--- src/rtl/etc_pkg.sv ---
// Shared definitions for the tile accumulator: tile geometry, semiring op
// encodings and the controller state type.
package etc_pkg;

    localparam int unsigned TILE_DIM = 4;

    localparam logic [1:0] OP_MMA    = 2'd0;
    localparam logic [1:0] OP_MAXMIN = 2'd1;

    typedef enum logic [1:0] {
        ST_IDLE  = 2'd0,
        ST_ACCUM = 2'd1,
        ST_DONE  = 2'd2
    } state_t;

    // Every nonzero encoding selects max-reduce, not just OP_MAXMIN.
    function automatic logic op_is_add(input logic [1:0] op);
        return op == OP_MMA;
    endfunction

endpackage

--- src/rtl/etc_tile_reduce.sv ---
// Element-wise semiring combine of two 4x4 tiles: modular add or unsigned max.
module etc_tile_reduce
    import etc_pkg::*;
#(
    parameter int unsigned W = 16
) (
    input  logic [1:0]                                i_op,
    input  logic [TILE_DIM-1:0][TILE_DIM-1:0][W-1:0]  i_acc_tile,
    input  logic [TILE_DIM-1:0][TILE_DIM-1:0][W-1:0]  i_in_tile,
    output logic [TILE_DIM-1:0][TILE_DIM-1:0][W-1:0]  o_nxt_tile
);

    logic w_add;

    assign w_add = op_is_add(i_op);

    always_comb begin
        o_nxt_tile = '0;
        for (int unsigned i = 0; i < TILE_DIM; i++) begin
            for (int unsigned j = 0; j < TILE_DIM; j++) begin
                if (w_add) begin
                    o_nxt_tile[i][j] = i_acc_tile[i][j] + i_in_tile[i][j];
                end else if (i_in_tile[i][j] > i_acc_tile[i][j]) begin
                    o_nxt_tile[i][j] = i_in_tile[i][j];
                end else begin
                    o_nxt_tile[i][j] = i_acc_tile[i][j];
                end
            end
        end
    end

endmodule

--- src/rtl/etc_tile_accum.sv ---
// Reduces num_k partial 4x4 tiles into one accumulator tile and hands the
// result out through a valid/ready handshake.
module etc_tile_accum
    import etc_pkg::*;
#(
    parameter int unsigned W  = 16,
    parameter int unsigned KW = 8
) (
    input  logic                                      clk,
    input  logic                                      rst_n,
    input  logic                                      start,
    input  logic [1:0]                                op,
    input  logic [KW-1:0]                             num_k,
    input  logic                                      in_valid,
    output logic                                      in_ready,
    input  logic [TILE_DIM-1:0][TILE_DIM-1:0][W-1:0]  in_tile,
    output logic                                      out_valid,
    input  logic                                      out_ready,
    output logic [TILE_DIM-1:0][TILE_DIM-1:0][W-1:0]  out_tile,
    output logic                                      busy
);

    localparam logic [KW-1:0] K_ONE = KW'(1);

    state_t                                    r_state;
    state_t                                    w_state_nxt;
    logic [1:0]                                r_op;
    logic [KW-1:0]                             r_num_k;
    logic [KW-1:0]                             r_count;
    logic [TILE_DIM-1:0][TILE_DIM-1:0][W-1:0]  r_acc;
    logic [TILE_DIM-1:0][TILE_DIM-1:0][W-1:0]  w_reduced;

    logic w_start_ok;
    logic w_accept;
    logic w_last;

    assign w_start_ok = (r_state == ST_IDLE) && start && (num_k != '0);
    assign w_accept   = (r_state == ST_ACCUM) && in_valid;
    assign w_last     = (r_count == (r_num_k - K_ONE));

    etc_tile_reduce #(
        .W (W)
    ) u_reduce (
        .i_op       (r_op),
        .i_acc_tile (r_acc),
        .i_in_tile  (in_tile),
        .o_nxt_tile (w_reduced)
    );

    always_ff @(posedge clk or negedge rst_n) begin
        if (!rst_n) begin
            r_state <= ST_IDLE;
        end else begin
            r_state <= w_state_nxt;
        end
    end

    always_comb begin
        w_state_nxt = r_state;
        in_ready    = 1'b0;
        out_valid   = 1'b0;
        busy        = 1'b1;
        unique case (r_state)
            ST_IDLE: begin
                busy = 1'b0;
                if (w_start_ok) begin
                    w_state_nxt = ST_ACCUM;
                end
            end
            ST_ACCUM: begin
                in_ready = 1'b1;
                if (w_accept && w_last) begin
                    w_state_nxt = ST_DONE;
                end
            end
            ST_DONE: begin
                out_valid = 1'b1;
                if (out_ready) begin
                    w_state_nxt = ST_IDLE;
                end
            end
            default: begin
                w_state_nxt = ST_IDLE;
            end
        endcase
    end

    // count never wraps: the final accept happens at num_k-1, so it peaks at num_k.
    always_ff @(posedge clk or negedge rst_n) begin
        if (!rst_n) begin
            r_op    <= '0;
            r_num_k <= '0;
            r_count <= '0;
            r_acc   <= '0;
        end else begin
            if (w_start_ok) begin
                r_op    <= op;
                r_num_k <= num_k;
                r_count <= '0;
            end
            if (w_accept) begin
                r_acc   <= (r_count == '0) ? in_tile : w_reduced;
                r_count <= r_count + K_ONE;
            end
        end
    end

    assign out_tile = r_acc;

endmodule
--- config.mk ---
export PLATFORM = ihp-sg13g2
export DESIGN_NAME = etc_tile_accum
export DESIGN_NICKNAME = d
export VERILOG_FILES = /design/src/rtl/etc_pkg.sv /design/src/rtl/etc_tile_reduce.sv /design/src/rtl/etc_tile_accum.sv
export SDC_FILE = /design/constraint.sdc
export NUM_CORES = 1
export LEC_CHECK = 0
export ABC_CLOCK_PERIOD_IN_PS = 7100
export BUFFER_PORTS_ARGS = -buffer_cell sg13g2_buf_2
export CORE_ASPECT_RATIO = 0.8
export CORE_MARGIN = 20
export CORE_UTILIZATION = 55
export DETAILED_ROUTE_END_ITERATION = 6
export PLACE_DENSITY = 0.86
export SLEW_MARGIN = 20
export SYNTH_ARGS = -nofsm -noshare
export SYNTH_HDL_FRONTEND = slang
export SYNTH_HIERARCHICAL = 1
export SYNTH_SLANG_ARGS = --single-unit
--- constraint.sdc ---
create_clock -name clk -period 7.1 [get_ports clk]
set_input_delay 1.065 -clock clk [delete_from_list [all_inputs] [get_ports clk]]
set_output_delay 1.065 -clock clk [all_outputs]
set_load 0.02 [all_outputs]
--- ihp-sg13g2_excerpts/config.mk ---
# Some lines of ihp-sg13g2/config.mk
# A value set with ?= is a default, which the design's own settings replace.
export DONT_USE_CELLS += \
sg13g2_lgcp_1 \
sg13g2_sighold \
sg13g2_slgcp_1 \
sg13g2_dfrbp_2
export MIN_ROUTING_LAYER    ?= Metal2
export MAX_ROUTING_LAYER    ?= Metal5
--- ihp-sg13g2_excerpts/tech.lef ---
# Some lines of ihp-sg13g2/lef/sg13g2_tech.lef
LAYER Metal2
  TYPE ROUTING ;
  DIRECTION VERTICAL ;
  PITCH 0.48 ;
  WIDTH 0.20 ;
END Metal2
LAYER Metal3
  TYPE ROUTING ;
  DIRECTION HORIZONTAL ;
  PITCH 0.42 ;
  WIDTH 0.20 ;
END Metal3
LAYER Metal4
  TYPE ROUTING ;
  DIRECTION VERTICAL ;
  PITCH 0.48 ;
  WIDTH 0.20 ;
END Metal4
LAYER Metal5
  TYPE ROUTING ;
  DIRECTION HORIZONTAL ;
  PITCH 0.42 ;
  WIDTH 0.20 ;
END Metal5
# Some lines of ihp-sg13g2/lef/sg13g2_stdcell.lef
SITE CoreSite
  CLASS CORE ;
  SIZE 0.48 BY 3.78 ;
END CoreSite
--- ihp-sg13g2_excerpts/setRC.tcl ---
# Some lines of ihp-sg13g2/setRC.tcl
# kohm/um and pF/um, for estimates until the routed wires are extracted.
set_layer_rc -layer Metal2 -resistance 2.53519E-03 -capacitance 1.69121E-04
set_layer_rc -layer Metal3 -resistance 1.54329E-03 -capacitance 1.82832E-04
set_layer_rc -layer Metal4 -resistance 6.31424E-04 -capacitance 1.66454E-04
set_layer_rc -layer Metal5 -resistance 6.84051E-04 -capacitance 8.57431E-05
set_wire_rc -signal -resistance 2.07259E-03 -capacitance 1.73072E-04
set_wire_rc -clock -resistance 2.48603E-03 -capacitance 1.44812E-04
--- ihp-sg13g2_excerpts/cells.lib ---
/* Parts of the Liberty data used for synthesis and timing (excerpt, values as in the source).
   Cells: for some kinds of gate, the type with the most total area after synthesis of the first
   run. It also covers part of the worst setup path after synthesis of the first run. Some of that
   path's arcs have their delay table, with only the index points near the path's slews and loads.
   Of an arc's conditions, only those that set its delay on the path are kept. Further tables are
   examples, with their first few index points only. Everything else is left out. */
/* ihp-sg13g2/lib/sg13g2_stdcell_typ_1p20V_25C.lib */
library (sg13g2_stdcell_typ_1p20V_25C) {
  delay_model : table_lookup;
  capacitive_load_unit (1,pf);
  leakage_power_unit : "1pW";
  time_unit : "1ns";
  voltage_unit : "1V";
  nom_temperature : 25;
  nom_voltage : 1.2;
  operating_conditions (sg13g2_stdcell_typ_1p20V_25C) {
    process : 1;
    temperature : 25;
    voltage : 1.2;
  }
  power_lut_template (POWER_7x7ds1) {
    variable_1 : input_transition_time;
    variable_2 : total_output_net_capacitance;
  }
  lu_table_template (TIMING_DELAY_7x7ds1) {
    variable_1 : input_net_transition;
    variable_2 : total_output_net_capacitance;
  }
  power_lut_template (passive_POWER_7x1ds1) {
    variable_1 : input_transition_time;
  }
  cell (sg13g2_a21oi_2) {
    area : 14.5152;
    pin (Y) {
      direction : "output";
      function : "!((A1*A2)+B1)";
      timing () {
        related_pin : "B1";
        timing_sense : negative_unate;
        timing_type : combinational;
        when : "(A1 * !A2)";
        cell_fall (TIMING_DELAY_7x7ds1) {
          index_1 ("0.0186, 0.0966");
          index_2 ("0.001, 0.0468");
          values ( \
            "0.0200406, 0.0739098", \
            "0.0394624, 0.119988" \
          );
        }
      }
    }
    pin (A1) {
      direction : "input";
      capacitance : 0.00581304;
    }
    pin (A2) {
      direction : "input";
      capacitance : 0.00608028;
    }
    pin (B1) {
      direction : "input";
      capacitance : 0.00564011;
    }
  }
  cell (sg13g2_a221oi_1) {
    area : 14.5152;
    pin (Y) {
      direction : "output";
      function : "!((A1*A2)+(B1*B2)+C1)";
      timing () {
        related_pin : "A1";
        timing_sense : negative_unate;
        timing_type : combinational;
        when : "(A2 * !B1 * !B2 * !C1)";
        cell_fall (TIMING_DELAY_7x7ds1) {
          index_1 ("0.0186, 0.0966, 0.174");
          index_2 ("0.001, 0.0234, 0.039");
          values ( \
            "0.0513112, 0.151401, 0.216943", \
            "0.0874307, 0.193523, 0.25923", \
            "0.111719, 0.232021, 0.300224" \
          );
        }
      }
    }
    pin (A1) {
      direction : "input";
      capacitance : 0.00296655;
    }
    pin (A2) {
      direction : "input";
      capacitance : 0.00300247;
    }
    pin (B1) {
      direction : "input";
      capacitance : 0.00292453;
    }
    pin (B2) {
      direction : "input";
      capacitance : 0.00302059;
    }
    pin (C1) {
      direction : "input";
      capacitance : 0.0028559;
    }
  }
  cell (sg13g2_and2_1) {
    area : 9.072;
    pin (X) {
      direction : "output";
      function : "(A*B)";
      timing () {
        related_pin : "A";
        timing_sense : positive_unate;
        timing_type : combinational;
        cell_rise (TIMING_DELAY_7x7ds1) {
          index_1 ("0.0966, 0.174");
          index_2 ("0.001, 0.0234");
          values ( \
            "0.0984872, 0.168245", \
            "0.119611, 0.190195" \
          );
        }
      }
    }
    pin (A) {
      direction : "input";
      capacitance : 0.00254256;
    }
    pin (B) {
      direction : "input";
      capacitance : 0.00253612;
    }
  }
  cell (sg13g2_buf_2) {
    area : 9.072;
    pin (X) {
      direction : "output";
      function : "A";
      timing () {
        related_pin : "A";
        timing_sense : positive_unate;
        timing_type : combinational;
        cell_fall (TIMING_DELAY_7x7ds1) {
          index_1 ("0.0186, 0.0966, 0.174");
          index_2 ("0.001, 0.0468");
          values ( \
            "0.0610477, 0.122568", \
            "0.0973287, 0.160149", \
            "0.121182, 0.185907" \
          );
        }
      }
    }
    pin (A) {
      direction : "input";
      capacitance : 0.00261926;
    }
  }
  cell (sg13g2_buf_4) {
    area : 14.5152;
    pin (X) {
      direction : "output";
      function : "A";
      timing () {
        related_pin : "A";
        timing_sense : positive_unate;
        timing_type : combinational;
        cell_fall (TIMING_DELAY_7x7ds1) {
          index_1 ("0.0186, 0.0966");
          index_2 ("0.001, 0.0936, 0.156");
          values ( \
            "0.0624446, 0.126646, 0.162059", \
            "0.0998451, 0.165055, 0.200625" \
          );
        }
      }
    }
    pin (A) {
      direction : "input";
      capacitance : 0.00370215;
    }
  }
  cell (sg13g2_dfrbpq_1) {
    area : 48.9888;
    cell_leakage_power : 510.516;
    pin (Q) {
      direction : "output";
      function : "IQ";
    }
    pin (CLK) {
      direction : "input";
      capacitance : 0.00276968;
      internal_power () {
        rise_power (passive_POWER_7x1ds1) {
          index_1 ("0.0186, 0.0966");
          values ( \
            "0.0110468, 0.0106605" \
          );
        }
      }
    }
    pin (D) {
      direction : "input";
      capacitance : 0.00141962;
    }
    pin (RESET_B) {
      direction : "input";
      capacitance : 0.00508666;
    }
    ff (IQ,IQN) {
      clear : "RESET_B'";
      clocked_on : "CLK";
      next_state : "D";
    }
  }
  cell (sg13g2_nand2_1) {
    area : 7.2576;
    cell_leakage_power : 81.2456;
    pin (Y) {
      direction : "output";
      function : "!(A*B)";
    }
    pin (A) {
      direction : "input";
      capacitance : 0.00288593;
    }
    pin (B) {
      direction : "input";
      capacitance : 0.00297812;
    }
  }
  cell (sg13g2_o21ai_1) {
    area : 9.072;
    cell_leakage_power : 126.64;
    pin (Y) {
      direction : "output";
      function : "!((A1+A2)*B1)";
      timing () {
        related_pin : "A2";
        timing_sense : negative_unate;
        timing_type : combinational;
        cell_fall (TIMING_DELAY_7x7ds1) {
          index_1 ("0.0186, 0.0966, 0.174");
          index_2 ("0.001, 0.0234");
          values ( \
            "0.0393224, 0.133673", \
            "0.0625656, 0.168741", \
            "0.0752713, 0.197652" \
          );
        }
      }
      internal_power () {
        related_pin : "B1";
        rise_power (POWER_7x7ds1) {
          index_1 ("0.0186, 0.0966, 0.174");
          index_2 ("0.001, 0.0234, 0.039");
          values ( \
            "0.00172614, 0.00224959, 0.00224182", \
            "0.00156982, 0.00200902, 0.00204874", \
            "0.00172095, 0.00186158, 0.00200056" \
          );
        }
      }
    }
    pin (A1) {
      direction : "input";
      capacitance : 0.00337155;
    }
    pin (A2) {
      direction : "input";
      capacitance : 0.0033406;
    }
    pin (B1) {
      direction : "input";
      capacitance : 0.00320963;
    }
  }
  cell (sg13g2_or2_1) {
    area : 9.072;
    pin (X) {
      direction : "output";
      function : "(A+B)";
      timing () {
        related_pin : "B";
        timing_sense : positive_unate;
        timing_type : combinational;
        cell_fall (TIMING_DELAY_7x7ds1) {
          index_1 ("0.0186, 0.0966, 0.174");
          index_2 ("0.001, 0.0234, 0.039");
          values ( \
            "0.0860163, 0.150795, 0.186651", \
            "0.117977, 0.183621, 0.219802", \
            "0.140645, 0.207804, 0.244218" \
          );
        }
      }
    }
    pin (A) {
      direction : "input";
      capacitance : 0.00246875;
    }
    pin (B) {
      direction : "input";
      capacitance : 0.00229712;
    }
  }
}
=== Word level (Yosys, flattened, before mapping) ===
Index checks and enable logic that the tools add are counted.
Widths: inputs -> output; s select.

* Flip-flop bits (word level): 276
* Input bits: 271
* Word-level logic and storage cells: 144

* Equal/unequal tests: 6
* Add/subtract/negate cells: 18
* Mux-type cells: 42
* $lt $le $gt $ge: 16
* Reductions and logical operators: 42

{| class="wikitable"
|+ Operators by type and width
! operator !! count
|-
| $mux 16 || 32
|-
| $add 16x16->16 || 16
|-
| $gt 16x16->1 || 16
|-
| $mux 256 || 1
|-
| $reduce_bool 3->1 || 16
|-
| $reduce_and 2->1 || 16
|-
| $mux 8 || 2
|-
| $add 8x1->8 const B || 1
|-
| $eq 8x8->1 || 1
|-
| $logic_not 8->1 || 1
|-
| $reduce_bool 8->1 || 1
|-
| $sub 8x1->8 const B || 1
|-
| $mux 2 || 3
|-
| $pmux 2 s3 || 1
|-
| $logic_and 1x1->1 || 4
|-
| $logic_not 2->1 || 2
|-
| $ne 2x2->1 const B || 2
|-
| $mux 1 || 3
|-
| $reduce_and 3->1 || 1
|-
| $eq 2x1->1 const B || 1
|-
| $eq 2x2->1 const B || 1
|-
| $ne 2x1->1 const B || 1
|-
| $reduce_bool 2->1 || 1
|}

=== Depth between registers and ports, before layout ===
Gate-level depths: netlist of the first run.

* Depth in word-level cells: 5
* Gate-level depth with buffers: 23

=== Modules after synthesis ===
Netlist of the first run, hierarchy kept.

{| class="wikitable"
|+ By module, submodules not included
! module !! area an instance (µm²) !! cells each !! times used
|-
| etc_tile_reduce || 44305.4 || 4799 || 1
|-
| etc_tile_accum || 27121.6 || 1528 || 1
|}

=== Worst setup path before layout of the first run ===
OpenSTA, ideal clock, no wires.

* Kind: input port to flip-flop
* From: input port in_tile[242] (netlist name)
* To: register r_acc, in the netlist out_tile[255]
* Slack: 3.669 ns
* Cell stages on the path: 23
* Required time: 6.972 ns
* Buffers on the path: 8
* Arrival: 3.303 ns
* Library setup time: 0.128 ns
* Cells stage by stage: buf_4 -> and2_1 -> buf_1 -> o21ai_1 -> buf_2 -> a221oi_1 -> buf_2 -> a21o_1 -> buf_4 -> and2_1 -> a221oi_1 -> or3_1 -> buf_4 -> a21o_1 -> buf_4 -> a221oi_1 -> buf_2 -> o21ai_1 -> or2_1 -> a221oi_1 -> and2_1 -> a21oi_2 -> o21ai_1

{| class="wikitable"
|+ RTL lines
! element !! line !! text
|-
| start: declaration || etc_tile_accum.sv:16 || <nowiki>input logic [TILE_DIM-1:0][TILE_DIM-1:0][W-1:0] in_tile,</nowiki>
|-
| end signal: assignment || etc_tile_accum.sv:102 || <nowiki>r_acc <= (r_count == '0) ? in_tile : w_reduced;</nowiki>
|-
| end: declaration || etc_tile_accum.sv:30 || <nowiki>logic [TILE_DIM-1:0][TILE_DIM-1:0][W-1:0] r_acc;</nowiki>
|}

=== Cells and area after synthesis of the first run, for the excerpt's cell types ===
{| class="wikitable"
|+ Instances and area
! library cell !! count !! total area (µm²)
|-
| dfrbpq_1 || 276 || 13520.9
|-
| o21ai_1 || 771 || 6994.5
|-
| nand2_1 || 716 || 5196.4
|-
| and2_1 || 392 || 3556.2
|-
| a221oi_1 || 236 || 3425.6
|-
| a21oi_2 || 213 || 3091.7
|-
| or2_1 || 137 || 1242.9
|-
| buf_2 || 113 || 1025.1
|-
| buf_4 || 45 || 653.2
|-
| types not in the excerpt (28) || 3428 || 32720.4
|-
| total || 6327 || 71427.0
|}

=== Worst setup path after synthesis of the first run, arc by arc ===
OpenSTA, ideal clock, no wires.

* Kind: input port to flip-flop
* Input arrival: 1.0650 ns

{| class="wikitable"
|+ Arcs
! library cell !! pins !! edges !! slew at the input (ns) !! fanout !! load (pF) !! arc delay (ns) !! output arrival (ns)
|-
| buf_4 || A->X || rise->rise || 0.0000 || 8 || 0.0260 || 0.0812 || 1.1462
|-
| and2_1 || B->X || rise->rise || 0.0422 || 1 || 0.0023 || 0.0842 || 1.2304
|-
| buf_1 || A->X || rise->rise || 0.0244 || 4 || 0.0125 || 0.0859 || 1.3163
|-
| o21ai_1 || A1->Y || rise->fall || 0.0606 || 1 || 0.0026 || 0.0678 || 1.3841
|-
| buf_2 || A->X || fall->fall || 0.0399 || 5 || 0.0146 || 0.0893 || 1.4734
|-
| a221oi_1 || B2->Y || fall->rise || 0.0360 || 1 || 0.0027 || 0.1286 || 1.6021
|-
| buf_2 || A->X || rise->rise || 0.1039 || 5 || 0.0169 || 0.1206 || 1.7227
|-
| a21o_1 || A1->X || rise->rise || 0.0488 || 1 || 0.0039 || 0.1037 || 1.8264
|-
| buf_4 || A->X || rise->rise || 0.0322 || 5 || 0.0138 || 0.0887 || 1.9150
|-
| and2_1 || B->X || rise->rise || 0.0319 || 2 || 0.0059 || 0.0912 || 2.0062
|-
| a221oi_1 || A1->Y || rise->fall || 0.0389 || 1 || 0.0026 || 0.0679 || 2.0741
|-
| or3_1 || A->X || fall->fall || 0.0725 || 1 || 0.0036 || 0.1602 || 2.2342
|-
| buf_4 || A->X || fall->fall || 0.0361 || 6 || 0.0196 || 0.0838 || 2.3180
|-
| a21o_1 || A2->X || fall->fall || 0.0305 || 1 || 0.0036 || 0.1126 || 2.4307
|-
| buf_4 || A->X || fall->fall || 0.0293 || 4 || 0.0141 || 0.0766 || 2.5073
|-
| a221oi_1 || A2->Y || fall->rise || 0.0263 || 1 || 0.0027 || 0.1364 || 2.6437
|-
| buf_2 || A->X || rise->rise || 0.1036 || 3 || 0.0117 || 0.1124 || 2.7562
|-
| o21ai_1 || A2->Y || rise->fall || 0.0391 || 3 || 0.0100 || 0.0848 || 2.8410
|-
| or2_1 || B->X || fall->fall || 0.0782 || 1 || 0.0030 || 0.1162 || 2.9572
|-
| a221oi_1 || A2->Y || fall->rise || 0.0290 || 1 || 0.0025 || 0.1364 || 3.0936
|-
| and2_1 || A->X || rise->rise || 0.1018 || 1 || 0.0058 || 0.1148 || 3.2084
|-
| a21oi_2 || B1->Y || rise->fall || 0.0396 || 1 || 0.0032 || 0.0281 || 3.2365
|-
| o21ai_1 || A2->Y || fall->rise || 0.0308 || 1 || 0.0014 || 0.0660 || 3.3025
|}

* Arrival: 3.3025 ns
* Required time: 6.9717 ns
* Slack: 3.6692 ns

==> results of run 1 <==
-- layout by cell type, fill, tap and decap left out --
| cell | Yosys | layout |
|---|---|---|
| xnor2_1 | 172 | 172 |
| a221oi_1 | 236 | 236 |
| nand2_1 | 716 | 716 |
| dfrbpq_1 | 276 | 276 |
| nand3b_1 | 31 | 31 |
| nor2b_1 | 113 | 113 |
| nor2b_2 | 1 | 1 |
| nand2b_1 | 134 | 134 |
| o21ai_1 | 771 | 771 |
| a21oi_1 | 503 | 503 |
| nor4_1 | 53 | 53 |
| nor4_2 | 6 | 6 |
| and2_1 | 392 | 392 |
| mux2_1 | 33 | 33 |
| nor2_2 | 3 | 3 |
| inv_4 | 0 | 1 |
| buf_16 | 29 | 49 |
| xor2_1 | 70 | 70 |
| or4_1 | 16 | 16 |
| a22oi_1 | 157 | 157 |
| nand4_1 | 59 | 59 |
| or2_1 | 137 | 137 |
| buf_1 | 645 | 502 |
| buf_2 | 113 | 529 |
| inv_1 | 366 | 366 |
| nand2_2 | 3 | 3 |
| nor3_1 | 141 | 141 |
| a21o_1 | 104 | 104 |
| a21oi_2 | 213 | 213 |
| nor2_1 | 455 | 455 |
| nand3_1 | 176 | 176 |
| and4_1 | 21 | 21 |
| or3_1 | 50 | 50 |
| nor3_2 | 10 | 10 |
| and3_1 | 30 | 30 |
| inv_2 | 2 | 2 |
-- worst max-delay path by stage --
stage	startpoint	end	depth (start not counted)
floorplan	in_tile[242]	out_tile[255]$_DFFE_PN0P_	23
global placement	in_tile[113]	out_tile[127]$_DFFE_PN0P_	18
detailed placement	in_tile[113]	out_tile[127]$_DFFE_PN0P_	18
CTS	in_tile[113]	out_tile[127]$_DFFE_PN0P_	18
global route	in_tile[113]	out_tile[127]$_DFFE_PN0P_	18
finish	in_tile[113]	out_tile[127]$_DFFE_PN0P_	18
-- registers in the layout, summed over array words and instances, names as in the netlist --
register  flops
out_tile    256
r_count       8
r_num_k       8
r_op          2
r_state       2
-- worst max-delay path, cell delays in order --
cell and delay, ns:
buf_2 0.07, buf_1 0.18, and3_1 0.19, a221oi_1 0.07
or2_1 0.17, a221oi_1 0.16, nor4_1 0.08, nor4_1 0.62
a221oi_1 0.24, or3_1 0.21, nand2b_1 0.12, a21oi_1 0.15
a21o_1 0.13, mux2_1 0.16, a22oi_1 0.08, and2_1 0.11
a21oi_2 0.03, o21ai_1 0.08
-- Yosys cell counts, types with 29 or more instances --
master    count
buf_8        45
or2_1       137
buf_1       645
nand2b_1    134
and2_1      392
nor2_1      455
mux2_1       33
buf_2       113
buf_4        45
xor2_1       70
a21oi_1     503
o21ai_1     771
nor4_1       53
nand3_1     176
nand3b_1     31
a21o_1      104
nand4_1      59
dfrbpq_1    276
nor3_1      141
xnor2_1     172
a21oi_2     213
and3_1       30
a221oi_1    236
or3_1        50
a22oi_1     157
inv_1       366
nor2b_1     113
buf_16       29
nand2_1     716
-- metrics by stage --
step                      cell area, um2  setup slack, ns    util
after floorplan                    71430            3.669       -
after global placement             71140            3.271  0.5563
after detailed placement           71140            3.167  0.5563
after CTS                          73370            3.525  0.5738
after global routing               73370            3.196  0.5738
final                              73370            3.350  0.5738
-- report_power, final --
part / switching (mW) / total, mW / internal (mW)
sequential: 0.707 / 3.86 / 3.15
clock: 0.542 / 1.55 / 1.01
combinational: 5.67 / 9.19 / 3.52
total: 6.92 / 14.6 / 7.68
-- logic make-up (layout without fill, tap and decap cells) --
logic type,count (synthesis),in the layout
compound gates,1984,1984
xor+xnor,242,242
buf+inv,1245,1449
flops,276,276
mux,33,33
simple gates,2547,2547
-- cell type report --
cell class | count | area, um2
multi-input combinational | 4806 | 47170
sequential | 276 | 13520
clock inverter | 1 | 10.89
inverter | 368 | 2007
clock buffer | 49 | 2223
timing repair buffer | 1031 | 8442
fill | 7237 | 54500
-- routing by layer --
metal   vias to the layer above  share of wire  GRT usage  wire length [um]
Metal1                    21960              -          -                 -
Metal2                    20910           0.46     0.3170             80960
Metal3                     2451           0.46     0.2250             81030
Metal4                       30          0.077   0.006419             13580
Metal5                        -         0.0023  0.0006743               401
==> flow_summary_export.csv, run 1 <==
group,metric,value,unit
run_status,status,"finished, final reports clean",
sta,worst_slew_pin_slew,0.7324,ns
clock_tree,path_clk_slew,0.03,ns
layout,fin_cells,6531,
drt,vias,45350,
drt,via_per_inst,6.944,
placed_design,hpwl,142100,um
power_and_ir_drop,p_leak,3803,nW
drt,postRouteAntennaNets,0,
drt,drt_iter0_drc,3841,
sta,rsz0062_at_grt,"no",
global_routing,grt_pass1_vias,41730,
sta,tns,0,ns
worst_setup_path,reg2reg_slack,4.02,ns
floorplan,fp.dieW,442.9,um
yosys,synth-main-ff-cell,"dfrbpq_1",
floorplan,taps,0,
flow_run,cap_violations,0,
clock_tree,cts_resized,0,
min_path,hold-path-endpoint,"out_tile[53]$_DFFE_PN0P_",
yosys,synth_cells,6327,
floorplan,start_util,0.5586,
placed_design,place_congestion,0.5708,
clock_tree,numClockSinks,276,
yosys,yosysWarnings,4,
yosys,synth_seq_cells,276,
power_and_ir_drop,p_per_area,199.0,nW/um2
power_and_ir_drop,total_power,14.60,mW
yosys,synth_xor_area_frac,0.04918,
layout,drive_gt1_frac,0.1251,
clock_tree,htreeDepth,3,
sta,drv_fanout,0,
drt,drt_pre_antenna_iters,5,
global_routing,overflow,0,
worst_setup_path,reg2reg_depth,16,
yosys,yosys.area_share.simple,0.3073,
yosys,yosysSeqAreaShare,0.1893,
sta,hold_violations,0,
floorplan,design.portCount,530,
min_path,min_from,"out_tile[53]$_DFFE_PN0P_",
clock_tree,hold_buffers,0,
sta,slew_headroom,0.7079,
layout,fin_nets,6798,
sta,slew_violations,0,
yosys,avgSynthCellArea,11.29,um2
worst_setup_path,reg2reg_to,"out_tile[127]$_DFFE_PN0P_",
placed_design,dpl.cell_count,6481,
clock_tree,cts_setup_buffers,0,
sta,fin_crit_sh,0.5281,
placed_design,io_buffers,529,
worst_setup_path,critPathArrivalTime,3.91,ns
global_routing,grt_first_pass_wirelength,271600,um
yosys,synth.area.mux_share,0.008383,
global_routing,grt_max_degree,9,
clock_tree,clock_path_buffers,3,
clock_tree,root_buffer,"buf_16",
min_path,hold_path.class,"flip-flop to flip-flop",
sta,fin_crit,3.750,ns
worst_setup_path,critPathKind,"input port to flip-flop",
global_routing,antenna_found_initial,2,
clock_tree,tritoncts,"built",
yosys,synth_compound_area_frac,0.2954,
drt,wl_per_cell,26.94,um
sta,skew,0.009574,ns
worst_setup_path,cp-start-kind,"input port",
yosys,synth_top_area_frac,0.1893,
worst_setup_path,worstPathMaxFanout,8,
worst_setup_path,critPathRequiredTime,7.26,ns
yosys,ys_types,37,
layout,area_delta_synth_final,2.715,%
yosys,yosys-top-cells-area,"dfrbpq_1, o21ai_1, nand2_1",
power_and_ir_drop,peakVddDrop,7.185,mV
clock_tree,cts_buffers,44,
sta,fmax,0.2667,GHz
yosys,yosysTopAreaCell,"dfrbpq_1",
floorplan,die_area,160500,um2
global_routing,grt_use_total,0.1350,
layout,n_antenna_cell,0,
drt,wirelength,176000,um
worst_setup_path,cp-end-kind,"flip-flop",
clock_tree,clk_latency,0.29,ns
min_path,min_path_cells,2,
sta,setup_viol,0,
yosys,syn-num-nets,6598,
yosys,synth_comb_area_leader,"simple AND/OR/NAND/NOR gates",
worst_setup_path,reg2reg_from,"out_tile[112]$_DFFE_PN0P_",
sta,whs,0.2961,ns
floorplan,num_rows,84,
floorplan,core,127900,um2
yosys,synth_area,71430,um2
drt,post-route-drc-count,0,
floorplan,die_h,362.3,um
Power figures use the tool's default switching activity.
==> run 2, diff against run 1 <==
--- a/config.mk
+++ b/config.mk
@@ -5,7 +5,7 @@
 export SDC_FILE = /design/constraint.sdc
 export NUM_CORES = 1
 export LEC_CHECK = 0
-export ABC_CLOCK_PERIOD_IN_PS = 7100
+export ABC_CLOCK_PERIOD_IN_PS = 3490
 export BUFFER_PORTS_ARGS = -buffer_cell sg13g2_buf_2
 export CORE_ASPECT_RATIO = 0.8
 export CORE_MARGIN = 20
==> constraint.sdc (replaced) <==
create_clock -name clk -period 3.49 [get_ports clk]
set_input_delay 0.5235 -clock clk [delete_from_list [all_inputs] [get_ports clk]]
set_output_delay 0.5235 -clock clk [all_outputs]
set_load 0.02 [all_outputs]
==> run 2 against run 1 <==
- wire length grew 1.1%
- flip-flop and latch count unchanged
- non-clock buffer count increased by 28
- largest power group unchanged
- highest routed layer unchanged
==> flow_summary_export.csv, run 2 (synthesis results as in run 1) <==
group,metric,value,unit
run_status,status,"finished, final reports clean",
worst_setup_path,worstPathMaxFanout,6,
layout,final_area,73640,um2
floorplan,start_util,0.5586,
drt,via_per_inst,6.921,
floorplan,die_h,362.3,um
layout,layout_common_cells,"o21ai_1, nand2_1, buf_2, buf_1, a21oi_1",
placed_design,placed_cell_area,71390,um2
floorplan,core,127900,um2
clock_tree,path_clk_slew,0.03,ns
placed_design,hpwl,143600,um
sta,fin_crit_sh,0.8755,
clock_tree,hold_buffers,0,
flow_run,cap_violations,0,
global_routing,grt_first_pass_wirelength,275200,um
sta,fin_crit,3.056,ns
floorplan,num_rows,84,
power_and_ir_drop,p_per_area,404.8,nW/um2
sta,skew,0.01579,ns
drt,drt_iter0_drc,3771,
worst_setup_path,crit_chain,"buf_2 > buf_1 > nor2_1 > nor3_2 > o21ai_1 > a221oi_1 > a21o_1 > and2_1 > a221oi_1 > or3_1 > a21o_1 > a221oi_1 > o21ai_1 > or2_1 > a221oi_1 > and2_1 > a21oi_2 > o21ai_1",
sta,slew_headroom,0.7941,
sta,worst_slew_pin_slew,0.5164,ns
sta,fmax,0.3273,GHz
global_routing,grt_use_total,0.1369,
clock_tree,cts_setup_buffers,0,
drt,postRouteAntennaNets,0,
global_routing,grt_pass1_vias,42030,
worst_setup_path,cp-end-kind,"flip-flop",
drt,post-route-drc-count,0,
layout,multi_input_comb_area,47170,um2
layout,fin_nets,6826,
drt,wirelength,178000,um
placed_design,io_buffers,529,
worst_setup_path,critPathKind,"input port to flip-flop",
floorplan,design.portCount,530,
layout,seq_area,13520,um2
clock_tree,clk_latency,0.29,ns
worst_setup_path,critPathRequiredTime,3.65,ns
worst_setup_path,critPathArrivalTime,3.22,ns
worst_setup_path,cp-start-kind,"input port",
min_path,hold_path.class,"flip-flop to flip-flop",
drt,drt_pre_antenna_iters,5,
drt,vias,45410,
clock_tree,clock_path_buffers,3,
sta,hold_violations,0,
sta,drv_fanout,0,
layout,fin_cells,6561,
global_routing,antenna_found_initial,3,
global_routing,overflow,0,
layout,fill_cells,7188,
drt,wl_per_cell,27.13,um
placed_design,post-place-ws,0.2346,ns
worst_setup_path,path_common_cell,"a221oi_1",
sta,finalWorstSetupSlack,0.4344,ns
clock_tree,htreeDepth,3,
clock_tree,numClockSinks,276,
layout,drive_gt1_frac,0.1278,
sta,setup_viol,0,
global_routing,grt_max_degree,9,
floorplan,fp.dieW,442.9,um
worst_setup_path,crit_slowest_cell,"a221oi_1",
floorplan,taps,0,
placed_design,dpl.cell_count,6509,
power_and_ir_drop,p_leak,3799,nW
power_and_ir_drop,peakVddDrop,12.60,mV
placed_design,place_congestion,0.5825,
layout,largest_reg_flops,256,
layout,final_common_cell,"o21ai_1",
power_and_ir_drop,total_power,29.81,mW
worst_setup_path,cpPeakStageDelay,0.31,ns
clock_tree,cts_resized,0,
sta,tns,0,ns
floorplan,die_area,160500,um2
layout,area_delta_synth_final,3.089,%
clock_tree,tritoncts,"built",
clock_tree,root_buffer,"buf_16",
clock_tree,cts_buffers,44,
sta,slew_violations,0,
sta,rsz0062_at_grt,"no",
-- run 2: worst paths after layout --
kind	slack (ns)	to	depth (start not counted)	startpoint
worst min register to register	0.28	out_tile[78]$_DFFE_PN0P_	2	out_tile[78]$_DFFE_PN0P_
worst max-delay path	0.43	out_tile[255]$_DFFE_PN0P_	18	in_tile[242]
min in group asynchronous	0.66	out_tile[100]$_DFFE_PN0P_	2	rst_n
max in group asynchronous	1.90	out_tile[130]$_DFFE_PN0P_	5	rst_n
worst max register to register	0.57	out_tile[255]$_DFFE_PN0P_	16	out_tile[240]$_DFFE_PN0P_
worst min-delay path	0.28	out_tile[78]$_DFFE_PN0P_	2	out_tile[78]$_DFFE_PN0P_
-- run 2: critical path, delay by kind of cell --
family	cells	cell delay (ns)
AOI/OAI and AO/OA	10	1.62
buffers and inverters	2	0.22
and+or+nand+nor	6	0.85
-- run 2: layout make-up --
cell class	count	share of cell area
multi-input combinational	4806	0.6405
sequential	276	0.1836
timing repair buffer	1059	0.1181
clock buffer	49	0.03018
inverter	368	0.02725
clock inverter	1	0.0001478
antenna	2	0.0001478
-- run 2: metrics by stage --
step           utilization  hold WS, ns
6_report            0.5759       0.2814
3_5_place_dp        0.5583       0.2772
3_3_place_gp        0.5583       0.2714
4_1_cts             0.5758       0.2848
2_1_floorplan            -       0.2987
5_1_grt             0.5759       0.3065
-- run 2: per-layer routing --
metal / global-route usage / vias to the layer above / wire length [um]
Metal4: 0.008991 / 61 / 14040
Metal3: 0.2284 / 2512 / 81610
Metal1: - / 22030 / -
Metal2: 0.3196 / 20810 / 81980
Metal5: 0 / - / 351
-- run 2: report_power, final --
group / switching [mW] / total (mW) / internal, mW
Sequential: 1.41 / 7.81 / 6.41
Combinational: 11.6 / 18.8 / 7.22
Clock: 1.11 / 3.16 / 2.04
==> run 3, diff against run 2 <==
--- a/config.mk
+++ b/config.mk
@@ -6,7 +6,7 @@
 export NUM_CORES = 1
 export LEC_CHECK = 0
 export ABC_CLOCK_PERIOD_IN_PS = 3490
-export BUFFER_PORTS_ARGS = -buffer_cell sg13g2_buf_2
+export BUFFER_PORTS_ARGS = -buffer_cell sg13g2_buf_4
 export CORE_ASPECT_RATIO = 0.8
 export CORE_MARGIN = 20
 export CORE_UTILIZATION = 55
==> run 3 against run 2 <==
- final area up 3.9%
- wire length up 0.93%
- flip-flop and latch count unchanged
- largest cell class unchanged
==> flow_summary_export.csv, run 3 (synthesis results as in run 1) <==
group,metric,value,unit
sta,whs,0.2894,ns
global_routing,grt_use_total,0.1380,
worst_setup_path,crit_chain,"buf_4 > a21o_1 > a221oi_1 > a21oi_2 > o21ai_1 > a221oi_1 > or4_1 > nand4_1 > a221oi_1 > or4_1 > a21oi_1 > a21oi_2 > mux2_1 > a22oi_1 > and2_1 > a21oi_2 > o21ai_1",
layout,seq_area,13520,um2
sta,skew,0.009196,ns
flow_run,cap_violations,0,
worst_setup_path,cp-start-kind,"input port",
clock_tree,cts_buffers,44,
floorplan,fp.dieW,442.9,um
clock_tree,clock_path_buffers,3,
sta,slew_headroom,0.7677,
layout,layout_common_cells,"o21ai_1, nand2_1, buf_4, buf_1, a21oi_1",
sta,worst_slew_pin_slew,0.5825,ns
drt,drt_iter0_drc,3828,
global_routing,grt_max_degree,9,
sta,fmax,0.3326,GHz
floorplan,design.portCount,530,
layout,area_delta_synth_final,7.148,%
clock_tree,tritoncts,"built",
layout,fill_cells,7061,
clock_tree,root_buffer,"buf_16",
drt,drt_pre_antenna_iters,5,
global_routing,grt_first_pass_wirelength,276300,um
sta,drv_fanout,0,
clock_tree,clk_latency,0.28,ns
power_and_ir_drop,p_leak,3686,nW
layout,postLayoutCoreUtil,0.5986,
placed_design,io_buffers,529,
clock_tree,numClockSinks,276,
drt,via_per_inst,6.943,
min_path,hold_path.class,"flip-flop to flip-flop",
layout,final_common_cell,"o21ai_1",
layout,drive_gt1_frac,0.1273,
floorplan,start_util,0.5586,
floorplan,num_rows,84,
clock_tree,hold_buffers,0,
worst_setup_path,critPathArrivalTime,3.16,ns
global_routing,overflow,0,
sta,fin_crit_sh,0.8616,
floorplan,die_h,362.3,um
drt,wl_per_cell,27.36,um
power_and_ir_drop,p_per_area,399.0,nW/um2
worst_setup_path,cpPeakStageDelay,0.35,ns
placed_design,place_congestion,0.5886,
placed_design,dpl.cell_count,6515,
sta,rsz0062_at_grt,"no",
global_routing,antenna_found_initial,0,
global_routing,grt_pass1_vias,41850,
power_and_ir_drop,peakVddDrop,11.01,mV
layout,fin_nets,6832,
layout,fin_cells,6565,
sta,slew_violations,0,
worst_setup_path,worstPathMaxFanout,7,
drt,wirelength,179600,um
worst_setup_path,cp-end-kind,"flip-flop",
worst_setup_path,critPathRequiredTime,3.65,ns
drt,post-route-drc-count,0,
layout,n_antenna_cell,0,
placed_design,hpwl,145600,um
clock_tree,path_clk_slew,0.03,ns
worst_setup_path,crit_slowest_cell,"a221oi_1",
sta,setup_viol,0,
clock_tree,cts_setup_buffers,0,
floorplan,core,127900,um2
drt,vias,45580,
worst_setup_path,critPathKind,"input port to flip-flop",
run_status,status,"finished, final reports clean",
drt,postRouteAntennaNets,0,
sta,tns,0,ns
clock_tree,htreeDepth,3,
floorplan,die_area,160500,um2
sta,hold_violations,0,
layout,largest_reg_flops,256,
sta,fin_crit,3.007,ns
power_and_ir_drop,total_power,30.54,mW
floorplan,taps,0,
layout,multi_input_comb_area,47170,um2
clock_tree,cts_resized,0,
## run 3: cell types whose count changed in the layout (fill, tap and decap cells not counted), sizes merged
cell,before,now
antennanp,2,0
buf,1108,1114
## run 3: worst max-delay path, delay by kind of cell
kind | cells | cell delay (ns)
buffers and inverters | 1 | 0.07
AOI/OAI and AO/OA | 11 | 1.67
muxes | 1 | 0.14
and+or+nand+nor | 4 | 0.76
## run 3: per-stage QoR
step,worst slack (ns),instance area (um2)
CTS,0.5944,76540
global route,0.3415,76540
floorplan,0.6007,71430
finish,0.4832,76540
global placement,0.4239,74310
detailed placement,0.2783,74310
## run 3: cell type report
type,count,share of cell area
multi-input cells,4806,0.6163
flip-flops and latches,276,0.1767
repair buffers,1065,0.1517
clock buffers,49,0.02904
inverters,368,0.02622
clock inverters,1,0.0001422
## run 3: power breakdown
part / total, mW / switching (mW) / internal, mW
Combinational: 19.5 / 11.6 / 7.86
Clock: 3.16 / 1.11 / 2.05
Sequential: 7.89 / 1.48 / 6.41
Total: 30.5 / 14.2 / 16.3
## run 3: final timing paths
kind	start	to	slack (ns)	cells after the start
setup / recovery	in_tile[224]	out_tile[239]$_DFFE_PN0P_	0.48	17
hold / removal	out_tile[222]$_DFFE_PN0P_	out_tile[222]$_DFFE_PN0P_	0.29	2
setup reg to reg	out_tile[162]$_DFFE_PN0P_	out_tile[174]$_DFFE_PN0P_	0.52	17
hold reg to reg	out_tile[222]$_DFFE_PN0P_	out_tile[222]$_DFFE_PN0P_	0.29	2
max in group asynchronous	rst_n	out_tile[209]$_DFFE_PN0P_	2.02	5
min in group asynchronous	rst_n	out_tile[88]$_DFFE_PN0P_	0.50	1
## run 3: routing by layer
layer | routed length [um] | vias to the layer above | global-route usage
Metal1 | - | 22030 | -
Metal2 | 82810 | 21000 | 0.3216
Metal3 | 83140 | 2504 | 0.2320
Metal4 | 13410 | 49 | 0.007094
Metal5 | 263 | - | 0.0002107
